## src/rtl/multicycle_controller_pkg.sv

```systemverilog
// Shared definitions for the multicycle controller: FSM states, ALU control
// codes, condition codes and the data-processing command decode table.
package multicycle_controller_pkg;

  typedef enum logic [3:0] {
    FETCH  = 4'd0,
    DECODE = 4'd1,
    MEMADR = 4'd2,
    MEMRD  = 4'd3,
    MEMWB  = 4'd4,
    MEMWR  = 4'd5,
    EXECR  = 4'd6,
    EXECI  = 4'd7,
    ALUWB  = 4'd8,
    BRANCH = 4'd9,
    HALT   = 4'd10
  } state_t;

  localparam logic [2:0] ALU_ADD = 3'd0;
  localparam logic [2:0] ALU_SUB = 3'd1;
  localparam logic [2:0] ALU_AND = 3'd2;
  localparam logic [2:0] ALU_ORR = 3'd3;
  localparam logic [2:0] ALU_EOR = 3'd4;
  localparam logic [2:0] ALU_MOV = 3'd5;

  localparam logic [3:0] COND_EQ = 4'd0;
  localparam logic [3:0] COND_NE = 4'd1;
  localparam logic [3:0] COND_CS = 4'd2;
  localparam logic [3:0] COND_CC = 4'd3;
  localparam logic [3:0] COND_MI = 4'd4;
  localparam logic [3:0] COND_PL = 4'd5;
  localparam logic [3:0] COND_VS = 4'd6;
  localparam logic [3:0] COND_VC = 4'd7;
  localparam logic [3:0] COND_HI = 4'd8;
  localparam logic [3:0] COND_LS = 4'd9;
  localparam logic [3:0] COND_GE = 4'd10;
  localparam logic [3:0] COND_LT = 4'd11;
  localparam logic [3:0] COND_GT = 4'd12;
  localparam logic [3:0] COND_LE = 4'd13;
  localparam logic [3:0] COND_AL = 4'd14;

  localparam logic [3:0] CMD_AND = 4'd0;
  localparam logic [3:0] CMD_EOR = 4'd1;
  localparam logic [3:0] CMD_SUB = 4'd2;
  localparam logic [3:0] CMD_RSB = 4'd3;
  localparam logic [3:0] CMD_ADD = 4'd4;
  localparam logic [3:0] CMD_ADC = 4'd5;
  localparam logic [3:0] CMD_SBC = 4'd6;
  localparam logic [3:0] CMD_RSC = 4'd7;
  localparam logic [3:0] CMD_TST = 4'd8;
  localparam logic [3:0] CMD_TEQ = 4'd9;
  localparam logic [3:0] CMD_CMP = 4'd10;
  localparam logic [3:0] CMD_CMN = 4'd11;
  localparam logic [3:0] CMD_ORR = 4'd12;
  localparam logic [3:0] CMD_MOV = 4'd13;
  localparam logic [3:0] CMD_BIC = 4'd14;
  localparam logic [3:0] CMD_MVN = 4'd15;

  typedef struct packed {
    logic       supported;
    logic       writes_rd;
    logic [2:0] alu_ctl;
    logic       swap;
    logic       inv;
    logic       use_carry;
    logic       shift;
  } cmd_dec_t;

  function automatic cmd_dec_t decode_cmd(input logic [3:0] cmd);
    cmd_dec_t d;
    d           = '0;
    d.supported = 1'b1;
    d.writes_rd = 1'b1;
    case (cmd)
      CMD_AND: d.alu_ctl = ALU_AND;
      CMD_EOR: d.alu_ctl = ALU_EOR;
      CMD_SUB: d.alu_ctl = ALU_SUB;
      CMD_RSB: begin d.alu_ctl = ALU_SUB; d.swap = 1'b1; end
      CMD_ADD: d.alu_ctl = ALU_ADD;
      CMD_ADC: begin d.alu_ctl = ALU_ADD; d.use_carry = 1'b1; end
      CMD_SBC: begin d.alu_ctl = ALU_SUB; d.use_carry = 1'b1; end
      CMD_TST: begin d.alu_ctl = ALU_AND; d.writes_rd = 1'b0; end
      CMD_TEQ: begin d.alu_ctl = ALU_EOR; d.writes_rd = 1'b0; end
      CMD_CMP: begin d.alu_ctl = ALU_SUB; d.writes_rd = 1'b0; end
      CMD_CMN: begin d.alu_ctl = ALU_ADD; d.writes_rd = 1'b0; end
      CMD_ORR: d.alu_ctl = ALU_ORR;
      CMD_MOV: begin d.alu_ctl = ALU_MOV; d.shift = 1'b1; end
      CMD_BIC: begin d.alu_ctl = ALU_AND; d.inv = 1'b1; end
      CMD_MVN: begin d.alu_ctl = ALU_MOV; d.inv = 1'b1; d.shift = 1'b1; end
      // RSC has no datapath support: no register write, no flag update.
      default: d = '0;
    endcase
    return d;
  endfunction

endpackage

```

## src/rtl/multicycle_controller_cond.sv

```systemverilog
// cond_check: maps a 4-bit condition field and the stored NZCV to a pass bit.
module cond_check
  import multicycle_controller_pkg::*;
(
  input  logic [3:0] cond,
  input  logic [3:0] nzcv,
  output logic       pass
);

  logic n, z, c, v;
  assign {n, z, c, v} = nzcv;

  always_comb begin
    pass = 1'b1;
    case (cond)
      COND_EQ: pass = z;
      COND_NE: pass = ~z;
      COND_CS: pass = c;
      COND_CC: pass = ~c;
      COND_MI: pass = n;
      COND_PL: pass = ~n;
      COND_VS: pass = v;
      COND_VC: pass = ~v;
      COND_HI: pass = c & ~z;
      COND_LS: pass = ~c | z;
      COND_GE: pass = (n == v);
      COND_LT: pass = (n != v);
      COND_GT: pass = ~z & (n == v);
      COND_LE: pass = z | (n != v);
      default: pass = 1'b1; // AL and the reserved 1111 both execute
    endcase
  end

endmodule

```

## src/rtl/multicycle_controller.sv

```systemverilog
// Multicycle control FSM for a small ARM-like datapath. Define
// MULTICYCLE_WAIT_EN to compile in the memory handshake, wait timeout and HALT.
module multicycle_controller
  import multicycle_controller_pkg::*;
#(
  parameter int MAX_WAIT = 15
) (
  input  logic        clk,
  input  logic        reset,
  input  logic [31:0] instr,
  input  logic [3:0]  alu_flags,
  input  logic        mem_ready,
  output logic        pc_src,
  output logic        reg_write,
  output logic        mem_to_reg,
  output logic        alu_src,
  output logic        reg_src,
  output logic        shift,
  output logic        carry,
  output logic        swap,
  output logic        inv,
  output logic [1:0]  imm_src,
  output logic [2:0]  alu_ctl,
  output logic        pc_write,
  output logic        ir_write,
  output logic        mem_write,
  output logic        mem_req,
  output logic        adr_src,
  output logic        fault,
  output logic [3:0]  state
);

  state_t     state_q, state_d;
  logic [3:0] nzcv_q, nzcv_d;
  logic       cond_pass;
  logic       mem_done;
  logic       unused_ok;
  cmd_dec_t   dec;

  assign dec = decode_cmd(instr[24:21]);

`ifdef MULTICYCLE_WAIT_EN
  localparam int WAIT_W = $clog2(MAX_WAIT + 2);
  logic [WAIT_W-1:0] wait_cnt_q, wait_cnt_d;
  logic              fault_q, fault_d;
  assign mem_done  = mem_ready;
  assign fault     = fault_q;
  assign unused_ok = ^instr[19:0];
`else
  // Zero-wait memory: every access completes in its first cycle.
  assign mem_done  = 1'b1;
  assign fault     = 1'b0;
  assign unused_ok = ^{instr[19:0], mem_ready} ^ (MAX_WAIT < 0);
`endif

  cond_check u_cond (
    .cond (instr[31:28]),
    .nzcv (nzcv_q),
    .pass (cond_pass)
  );

  always_ff @(posedge clk or negedge reset) begin
    if (!reset) begin
      state_q    <= FETCH;
      nzcv_q     <= '0;
`ifdef MULTICYCLE_WAIT_EN
      wait_cnt_q <= '0;
      fault_q    <= 1'b0;
`endif
    end else begin
      state_q    <= state_d;
      nzcv_q     <= nzcv_d;
`ifdef MULTICYCLE_WAIT_EN
      wait_cnt_q <= wait_cnt_d;
      fault_q    <= fault_d;
`endif
    end
  end

  always_comb begin
    state_d    = state_q;
    nzcv_d     = nzcv_q;
    pc_src     = 1'b0;
    reg_write  = 1'b0;
    mem_to_reg = 1'b0;
    alu_src    = 1'b0;
    reg_src    = 1'b0;
    shift      = 1'b0;
    carry      = 1'b0;
    swap       = 1'b0;
    inv        = 1'b0;
    imm_src    = 2'b00;
    alu_ctl    = ALU_ADD;
    pc_write   = 1'b0;
    ir_write   = 1'b0;
    mem_write  = 1'b0;
    mem_req    = 1'b0;
    adr_src    = 1'b0;

    case (state_q)
      FETCH: begin
        mem_req = 1'b1;
        if (mem_done) begin
          ir_write = 1'b1;
          pc_write = 1'b1;
          state_d  = DECODE;
        end
      end
      DECODE: begin
        if (!cond_pass) begin
          state_d = FETCH;
        end else begin
          case (instr[27:26])
            2'b00:   state_d = instr[25] ? EXECI : EXECR;
            2'b01:   state_d = MEMADR;
            2'b10:   state_d = BRANCH;
            default: state_d = FETCH;
          endcase
        end
      end
      MEMADR: begin
        alu_src = 1'b1;
        imm_src = 2'b01;
        alu_ctl = ALU_ADD;
        state_d = instr[20] ? MEMRD : MEMWR;
      end
      MEMRD: begin
        mem_req = 1'b1;
        adr_src = 1'b1;
        if (mem_done) state_d = MEMWB;
      end
      MEMWB: begin
        reg_write  = 1'b1;
        mem_to_reg = 1'b1;
        state_d    = FETCH;
      end
      MEMWR: begin
        mem_req   = 1'b1;
        mem_write = 1'b1;
        adr_src   = 1'b1;
        if (mem_done) state_d = FETCH;
      end
      EXECR, EXECI: begin
        alu_ctl = dec.alu_ctl;
        swap    = dec.swap;
        inv     = dec.inv;
        shift   = dec.shift;
        carry   = dec.use_carry & nzcv_q[1];
        if (state_q == EXECI) alu_src = 1'b1;
        state_d = ALUWB;
      end
      ALUWB: begin
        reg_write = dec.writes_rd;
        if (instr[20] && dec.supported) nzcv_d = alu_flags;
        state_d = FETCH;
      end
      BRANCH: begin
        reg_src  = 1'b1;
        alu_src  = 1'b1;
        imm_src  = 2'b10;
        alu_ctl  = ALU_ADD;
        pc_src   = 1'b1;
        pc_write = 1'b1;
        state_d  = FETCH;
      end
      HALT:    state_d = HALT;
      default: state_d = FETCH;
    endcase

`ifdef MULTICYCLE_WAIT_EN
    fault_d    = fault_q;
    wait_cnt_d = wait_cnt_q;
    if (mem_req) begin
      if (mem_ready) begin
        wait_cnt_d = '0;
      end else if (wait_cnt_q >= WAIT_W'(MAX_WAIT)) begin
        fault_d = 1'b1;
        state_d = HALT;
      end else begin
        wait_cnt_d = wait_cnt_q + 1'b1;
      end
    end
`endif

    // FETCH is the reset state; keep its handshake strobes quiet while held.
    if (!reset) begin
      ir_write = 1'b0;
      pc_write = 1'b0;
    end
  end

  assign state = state_q;

endmodule

```

## config.mk

```make
export PLATFORM = asap7
export DESIGN_NAME = multicycle_controller
export DESIGN_NICKNAME = d
export VERILOG_FILES = /design/src/rtl/multicycle_controller_pkg.sv /design/src/rtl/multicycle_controller_cond.sv /design/src/rtl/multicycle_controller.sv
export SDC_FILE = /design/constraint.sdc
export NUM_CORES = 1
export LEC_CHECK = 0
export BUFFER_PORTS_ARGS = -buffer_cell BUFx2_ASAP7_75t_R
export CORE_AREA = 2 2 8.2 7.2
export CORNER = BC
export DETAILED_ROUTE_END_ITERATION = 10
export DIE_AREA = 0 0 10.2 9.2
export PLACE_DENSITY_LB_ADDON = 0.1
export SYNTH_ARGS = -nofsm -noshare
export SYNTH_HDL_FRONTEND = slang
export SYNTH_HIERARCHICAL = 1
export SYNTH_MINIMUM_KEEP_SIZE = 0
export SYNTH_SLANG_ARGS = --single-unit
```

## constraint.sdc

```tcl
# times in ps, capacitances in fF
create_clock -name clk -period 240 [get_ports clk]
set_input_delay 36 -clock clk [delete_from_list [all_inputs] [get_ports clk]]
set_output_delay 36 -clock clk [all_outputs]
set_load 1 [all_outputs]
```

==> run metrics, run 1 <==
r2r startpoint nzcv_q[3]$_DFFE_PN0P_; root buffer cell BUFx2; Yosys reg bits 8; Iter 0 DRT Violations 14; Num CTS Buffers 3; Finish-stage setup viols 0; Die ar. 93.8 sq um; Cell variety after synth 35; Die Width 10.2 um; post-synthesis sequential area ratio 0.235; CORE AREA 29.7 sq um; Layout Nets 198; Reg2Reg Depth 10; VDD IR max 4.46 mV; worst reg2reg path endpoint state[2]$_DFF_PN0_; most common flop cell mapped by yosys DFFASRHQNx1; Via Count 1,232; drt pass-1 iters 2; first-pass GRT wire length 540 um; CTS sink cnt 8; Crit. End Element output port; area share of the largest cell type after synthesis 0.235; vias in the first global route 1,135; crit-path cells INVx2 > AND3x1 > AND5x1 > BUFx2; top post-synthesis cells by area DFFASRHQNx1, AND4x1, OA21x2; FFs w/ async S/R, synth 1.00; slew margin rel. 0.781; CTS tree built; Leakage 9.86 nW; Initial Util 0.436; routed len/inst 1.80 um; Port Buffers 40; DP HPWL 286 um; CTS H-tree depth 1; clock-pin slew on the worst setup and hold paths 11 ps; mapped cell area 12.9 sq um; routability cong. 0.519; drt total wl 347 um; RSZ-0062 raised after global routing false; CP max FO 9; Layout Cells excl Fill 193; slowest stage delay, CP 65 ps; worst endpoint required time 204 ps; Residual DRC 0; CTS max path bufs 2; final slew viol count 0; most area-hungry cell type in the Yosys netlist DFFASRHQNx1; clk_skew 1.24 ps; Slowest cell on crit path DFFASRHQNx1; Arr. time, crit path 196 ps; Critical Path Source Type register; R2R Setup Slk 10 ps; vias per cell 6.38; Die Height 9.20 um; # rows 18; IO Pins 63; run status finished clean; most common cell in the synthesized netlist INVx1; Final Power 0.521 mW; worst slew pin tran 70.2 ps; Sum Neg Setup Slack 0 ps; period utilization 0.968; largest net degree at the start of global routing 11; GRT Resource Usage Total 0.0444; post-synthesis cell count 111; synth warn 33; pwr dens 30,500 nW/um^2; placed cell count 189; Hold Violations, Final 0; Detail Route Antenna Nets 0; Syn Area/Cell 0.116 sq um; Tmin final 232 ps; grt ovf 0; critical path type reg -> out; most frequent cells after synthesis INVx1, AND4x1, AO21x1; Min-Delay Path Class in -> async; Max Cap Viol 0; ANT cells 0; Max Freq 4300 MHz; share of cells above drive strength 1 0.529; Skew-Pair Late Insertion Delay 28 ps; synthesis-to-layout area growth 32.3%; hold_buf cts 0
==> worst max-delay path, delay by kind of cell (launching register included) <==
family / cells / cell delay (ps)
buffers and inverters: 2 / 36
DFF: 1 / 65
and+or+nand+nor: 2 / 65
==> worst max path at each step <==
stage                                     start            endpoint  slack [ps]  cells past startpoint
final                        state[2]$_DFF_PN0_               carry           8                      4
after global routing         state[2]$_DFF_PN0_               carry           1                      4
after CTS                 nzcv_q[0]$_DFFE_PN0P_  state[2]$_DFF_PN0_           2                     10
after detailed placement  nzcv_q[3]$_DFFE_PN0P_  state[2]$_DFF_PN0_           4                     10
after global placement    nzcv_q[0]$_DFFE_PN0P_  state[2]$_DFF_PN0_           5                     10
after floorplan           nzcv_q[0]$_DFFE_PN0P_  state[2]$_DFF_PN0_          12                     10
==> metal layers <==
| layer | routed length [um] | part of all wire | global-route usage | up-vias |
|---|---|---|---|---|
| M7 | 0 | 0 | 0 | - |
| M6 | 0 | 0 | 0 | 0 |
| M5 | 30 | 0.086 | 0.0282 | 0 |
| M4 | 51 | 0.15 | 0.0336 | 35 |
| M3 | 147 | 0.42 | 0.0733 | 82 |
| M2 | 118 | 0.34 | 0.0872 | 643 |
| M1 | - | - | - | 472 |
==> through the flow <==
step | hold WS, ps | util | instance area (sq um) | worst slack, ps
floorplan | 19.1 | - | 13.2 | 11.9
global placement | 41.0 | 0.565 | 16.8 | 5.20
detailed placement | 41.0 | 0.565 | 16.8 | 4.18
CTS | 6.11 | 0.572 | 17.0 | 2.08
global route | 5.67 | 0.576 | 17.1 | 1.26
finish | 6.53 | 0.576 | 17.1 | 7.56
==> cell type report <==
type / instances / area, sq um
tie: 9 / 0.394
timing repair buffer: 45 / 3.35
fill: 179 / 12.6
clock buffer: 3 / 0.219
sequential: 8 / 3.03
inverter: 17 / 0.860
tap: 36 / 1.05
multi-input combinational: 75 / 8.18
==> power by group <==
part | switching (mW) | internal (mW)
clock | 0.0163 | 0.0167
combinational | 0.158 | 0.210
sequential | 0.0362 | 0.0845
total | 0.210 | 0.311
==> sequential cells by signal (all words and copies together) (netlist names) <==
signal,cells
nzcv_q,4
state,4
==> layout by cell type (no fill, tap or decap) <==
| master | count |
|---|---|
| TIEHIx1 | 8 |
| INVx1 | 10 |
| AOI211x1 | 1 |
| AO21x1 | 9 |
| NAND3x1 | 1 |
| INVx2 | 6 |
| NAND2x2 | 1 |
| OR5x1 | 1 |
| AOI21x1 | 2 |
| NAND2x1 | 3 |
| OA21x2 | 8 |
| BUFx2 | 43 |
| OR3x2 | 1 |
| AND3x1 | 7 |
| DFFASRHQNx1 | 8 |
| AO32x1 | 1 |
| AND5x1 | 3 |
| OAI21x1 | 1 |
| OA211x2 | 5 |
| NOR2x1 | 2 |
| OR2x2 | 2 |
| XNOR2x1 | 1 |
| XNOR2x2 | 4 |
| AND4x1 | 9 |
| BUFx3 | 5 |
| OR4x1 | 4 |
| AND2x2 | 3 |
| NOR3x1 | 1 |
| INVx3 | 1 |
| OR3x1 | 1 |
| XOR2x2 | 3 |
| TIELOx1 | 1 |
| AND4x2 | 1 |
==> cells by family after synthesis <==
group,count (synthesis),share of synthesized area
AND/OR/NAND/NOR,40,0.314
AO/OA/AOI/OAI,27,0.219
XOR/XNOR,8,0.100
buffers and inverters,26,0.125
other,2,0.00677
flip-flops,8,0.235
==> what timing repair did <==
item	4_1_cts	5_1_grt
resized for setup	0	2
endpoints found under the setup margin	0	2
setup buffers	0	1
Power figures use the tool's default switching activity.
==> run 2: changes to the inputs <==
Settings changed: PLACE_DENSITY from default to 0.78, PLACE_DENSITY_LB_ADDON 0.1 to default.
==> run metrics, run 2 (synthesis results as in run 1) <==
Max Cap Viol 0 (unchanged); Slowest cell on crit path DFFASRHQNx1 (unchanged); Arr. time, crit path 247 ps (was 196 ps); Post-Place Cell Area 16.8 sq um (unchanged); Buf+Inv Stages, Crit Path 2 (unchanged); design area 17.0 sq um (was 17.1 sq um); Die Height 9.20 um (unchanged); clock-pin slew on the worst setup and hold paths 12 ps (was 11 ps); Residual DRC 0 (unchanged); synthesis-to-layout area growth 31.6% (was 32.3%); Skew-Pair Late Insertion Delay 28 ps (about the same); post-CTS sizing 0 (unchanged); share of cells above drive strength 1 0.526 (was 0.529); GRT Resource Usage Total 0.0432 (was 0.0444); most frequent cells in the layout BUFx2, INVx1, AND4x1, AO21x1 (unchanged); grt ovf 0 (unchanged); first-pass GRT wire length 527 um (was 540 um); DP HPWL 286 um (unchanged); period utilization 0.969 (was 0.968); cell mode on critical path XNOR2x2; Hold Violations, Final 0 (unchanged); # rows 18 (unchanged); Initial Util 0.436 (unchanged); CTS max path bufs 2 (unchanged); Largest delay share family, worst path simple AND/OR/NAND/NOR gates (unchanged); Max Freq 4300 MHz (about the same); routability cong. 0.532 (was 0.519); worst endpoint required time 254 ps (was 204 ps); most common cell after layout, fill and taps aside BUFx2 (unchanged); hold_buf cts 0 (unchanged); root buffer cell BUFx2 (unchanged); slowest stage delay, CP 42 ps (was 65 ps); run status finished clean (unchanged); Sum Neg Setup Slack 0 ps (unchanged); # Post-CTS Setup Buffers 0 (unchanged); CORE AREA 29.7 sq um (unchanged); RSZ-0062 raised after global routing false (unchanged); largest net degree at the start of global routing 11 (unchanged); CTS H-tree depth 1 (unchanged); final slew viol count 0 (unchanged); crit-path cells INVx2 > XNOR2x2 > NAND3x1 > AO21x1 > XNOR2x2 > OA211x2 > NAND2x1 > OR5x1 > INVx1 > AO32x1 (was INVx2 > AND3x1 > AND5x1 > BUFx2); Via Count 1,228 (was 1,232); Tmin final 232 ps (about the same); Die Width 10.2 um (unchanged); Layout Nets 197 (was 198); ANT cells 0 (unchanged); Port Buffers 40 (unchanged); CTS tree built (unchanged); slew margin rel. 0.777 (was 0.781); vias per cell 6.40 (was 6.38); critical path type reg -> reg (was reg -> out); Num CTS Buffers 3 (unchanged); drt pass-1 iters 5 (was 2); Min-Delay Path Class in -> async (unchanged); routed len/inst 1.75 um (was 1.80 um); Finish-stage setup viols 0 (unchanged); pwr dens 30,300 nW/um^2 (was 30,500 nW/um^2); worst slew pin tran 71.5 ps (was 70.2 ps); Die ar. 93.8 sq um (unchanged); drt total wl 336 um (was 347 um); IO Pins 63 (unchanged); clk_skew 1.62 ps (was 1.24 ps); CP max FO 3 (was 9); CTS sink cnt 8 (unchanged); Critical Path Source Type register (unchanged); Leakage 9.80 nW (was 9.86 nW); Detail Route Antenna Nets 0 (unchanged); vias in the first global route 1,092 (was 1,135); Iter 0 DRT Violations 21 (was 14); Crit. End Element register (was output port); VDD IR max 4.40 mV (was 4.46 mV)
==> run 2: cell count changes in the layout (fill, tap and decap cells not counted) <==
cell   before  now
BUFx3       5    4
==> run 2: final timing paths <==
path,slack [ps],cells after the start,start,to
max in group asynchronous,222,1,reset,nzcv_q[2]$_DFFE_PN0P_
worst min-delay path,7,1,reset,state[0]$_DFF_PN0_
worst max-delay path,8,10,nzcv_q[0]$_DFFE_PN0P_,state[2]$_DFF_PN0_
worst max register to register,8,10,nzcv_q[0]$_DFFE_PN0P_,state[2]$_DFF_PN0_
min in group clk,26,3,instr[26],state[2]$_DFF_PN0_
worst min register to register,52,2,nzcv_q[3]$_DFFE_PN0P_,nzcv_q[3]$_DFFE_PN0P_
==> run 2: worst reg2reg max path, stage by stage, from the launching register on <==
cell and delay (ps):
DFFASRHQNx1 42, INVx2 10, XNOR2x2 30, NAND3x1 13
AO21x1 15, XNOR2x2 21, OA211x2 21, NAND2x1 7
OR5x1 35, INVx1 7, AO32x1 19
==> run 2: cell type report <==
cell class                 count  area [sq um]
fill                         177          12.7
multi-input combinational     75          8.18
timing repair buffer          44          3.27
sequential                     8          3.03
tap                           36          1.05
inverter                      17         0.860
tie                            9         0.394
clock buffer                   3         0.219
==> run 2: power breakdown <==
| group | switching (mW) | internal, mW |
|---|---|---|
| Sequential | 0.0344 | 0.0845 |
| Clock | 0.0167 | 0.0167 |
| Combinational | 0.157 | 0.206 |
==> run 2: per-stage QoR <==
stage,cells,hold WS [ps],setup WS (ps),utilization,total power [mW]
global placement,189,40.9,8.19,0.565,0.479
finish,192,6.53,7.50,0.573,0.516
CTS,192,6.08,6.27,0.572,0.517
floorplan,118,19.1,11.9,-,0.405
detailed placement,189,40.9,8.27,0.565,0.483
global route,192,5.79,0.624,0.573,0.536
==> run 2: routing by layer <==
layer,up-vias,wire length [um],GRT usage
M7,-,0,0
M6,0,0,0
M5,0,15,0.0109
M4,27,49,0.0353
M3,100,168,0.0886
M2,630,103,0.0765
M1,471,-,-
==> run 3: changes to the inputs <==
Settings changed: CORE_AREA 2 2 8.2 7.2 to 2 2 8.1 7.1, DIE_AREA 0 0 10.2 9.2 to 0 0 10.1 9.1, PLACE_DENSITY 0.78 to 0.81.
Clock period 240 ps to 270 ps, I/O delays scaled along.
==> run metrics, run 3 (synthesis results as in run 1) <==
period utilization 0.887 (was 0.969); # rows 18 (unchanged); vias in the first global route 1,137 (was 1,092); Max Freq 4180 MHz (was 4300 MHz); first-pass GRT wire length 518 um (was 527 um); vias per cell 5.99 (was 6.40); worst endpoint required time 285 ps (was 254 ps); most frequent cells in the layout BUFx2, INVx1, AND4x1, AO21x1 (unchanged); Layout Nets 195 (was 197); root buffer cell BUFx2 (unchanged); CTS max path bufs 2 (unchanged); CTS sink cnt 8 (unchanged); Tmin final 240 ps (was 232 ps); routability cong. 0.538 (was 0.532); CTS tree built (unchanged); Place WS 31.5 ps (was 8.27 ps); Die Width 10.1 um (was 10.2 um); GRT Resource Usage Total 0.0442 (was 0.0432); Via Count 1,139 (was 1,228); RSZ-0062 raised after global routing false (unchanged); Flop pwr share 0.231 (about the same); drt total wl 327 um (was 336 um); post-CTS sizing 0 (unchanged); Clk network pwr share 0.066 (was 0.065); grt ovf 0 (unchanged); slew margin rel. 0.722 (was 0.777); Hold Violations, Final 0 (unchanged); most common cell after layout, fill and taps aside BUFx2 (unchanged); drt pass-1 iters 3 (was 5); Port Buffers 40 (unchanged); P_int 0.268 mW (was 0.308 mW); NetSw 0.181 mW (was 0.208 mW); Sum Neg Setup Slack 0 ps (unchanged); r2r startpoint nzcv_q[0]$_DFFE_PN0P_ (unchanged); Max Cap Viol 0 (unchanged); Residual DRC 0 (unchanged); worst setup path start nzcv_q[0]$_DFFE_PN0P_ (unchanged); synthesis-to-layout area growth 30.0% (was 31.6%); worst slew pin tran 89.1 ps (was 71.5 ps); IO Pins 63 (unchanged); Finish-stage setup viols 0 (unchanged); final slew viol count 0 (unchanged); critical path type reg -> reg (unchanged); ANT cells 0 (unchanged); WL M4 41 um (was 49 um); hold_buf cts 0 (unchanged); # Post-CTS Setup Buffers 0 (unchanged); WL M3 162 um (was 168 um); final worst setup slack 30.5 ps (was 7.50 ps); run status finished clean (unchanged); pwr dens 26,800 nW/um^2 (was 30,300 nW/um^2); Net Sw Frac 0.403 (was 0.404); Critical Path Source Type register (unchanged); clock-pin slew on the worst setup and hold paths 11 ps (was 12 ps); Arr. time, crit path 254 ps (was 247 ps); Die ar. 91.9 sq um (was 93.8 sq um); VDD IR max 4.51 mV (was 4.40 mV); Iter 0 DRT Violations 5 (was 21); share of cells above drive strength 1 0.506 (was 0.526); Crit. End Element register (unchanged); logic gate share of total power 0.704 (was 0.705); routed len/inst 1.72 um (was 1.75 um); Detail Route Antenna Nets 0 (unchanged); Min-Delay Path Class in -> async (unchanged); Num CTS Buffers 3 (unchanged); CTS H-tree depth 1 (unchanged); Leakage 9.51 nW (was 9.80 nW); Die Height 9.10 um (was 9.20 um); Min Hold Slack 11.1 ps (was 6.53 ps); CP max FO 3 (unchanged); Skew-Pair Late Insertion Delay 27 ps (was 28 ps); clk_skew 1.17 ps (was 1.62 ps); DP HPWL 282 um (was 286 um); Reg2Reg Depth 10 (unchanged); largest net degree at the start of global routing 18 (was 11); CORE AREA 29.4 sq um (was 29.7 sq um); Initial Util 0.439 (was 0.436); M2 Wirelength 100 um (was 103 um)
[run 3: cell count changes in the layout (fill, tap and decap cells not counted)]
cell and change:
BUFx3 -2, INVx2 -2, INVx1 +2
[run 3: critical path: stages (launching register included)]
cell and delay (ps):
DFFASRHQNx1 38, INVx1 13, XNOR2x2 31, NAND3x1 13
AO21x1 15, XNOR2x2 21, OA211x2 21, NAND2x1 7
OR5x1 39, INVx1 8, AO32x1 19
[run 3: worst paths after layout]
kind / endpoint / slack (ps)
setup reg to reg: state[2]$_DFF_PN0_ / 30
setup / recovery: state[2]$_DFF_PN0_ / 30
hold reg to reg: nzcv_q[3]$_DFFE_PN0P_ / 53
min in group clk: state[2]$_DFF_PN0_ / 32
hold / removal: state[0]$_DFF_PN0_ / 11
max in group asynchronous: nzcv_q[0]$_DFFE_PN0P_ / 248
[run 3: layer usage]
| metal | GRT usage | vias up | share of wire |
|---|---|---|---|
| M1 | - | 467 | - |
| M2 | 0.0757 | 578 | 0.31 |
| M4 | 0.0334 | 28 | 0.13 |
| M7 | 0 | - | 0 |
| M3 | 0.0931 | 66 | 0.50 |
| M5 | 0.0137 | 0 | 0.064 |
| M6 | 0 | 0 | 0 |
[run 3: layout make-up]
type / count / area [sq um]
fill: 177 / 12.6
multi-input combinational: 75 / 8.18
timing repair buffer: 42 / 3.09
sequential: 8 / 3.03
tap: 36 / 1.05
inverter: 17 / 0.831
tie: 9 / 0.394
clock buffer: 3 / 0.219
[run 3: power by group through the flow]
stage,registers [mW],clock network [mW],logic (mW)
after floorplan,0.0878,0,0.272
after global placement,0.105,0,0.315
after detailed placement,0.105,0,0.320
after CTS,0.104,0.0298,0.320
after global routing,0.106,0.0310,0.331
final,0.104,0.0295,0.316
[run 3: stage by stage]
stage,cell area (sq um),instances,util,power (mW)
2_1_floorplan,13.2,118,-,0.360
3_5_place_dp,16.6,187,0.564,0.424
4_1_cts,16.8,190,0.571,0.454
3_3_place_gp,16.6,187,0.564,0.419
6_report,16.8,190,0.571,0.449
5_1_grt,16.8,190,0.571,0.468
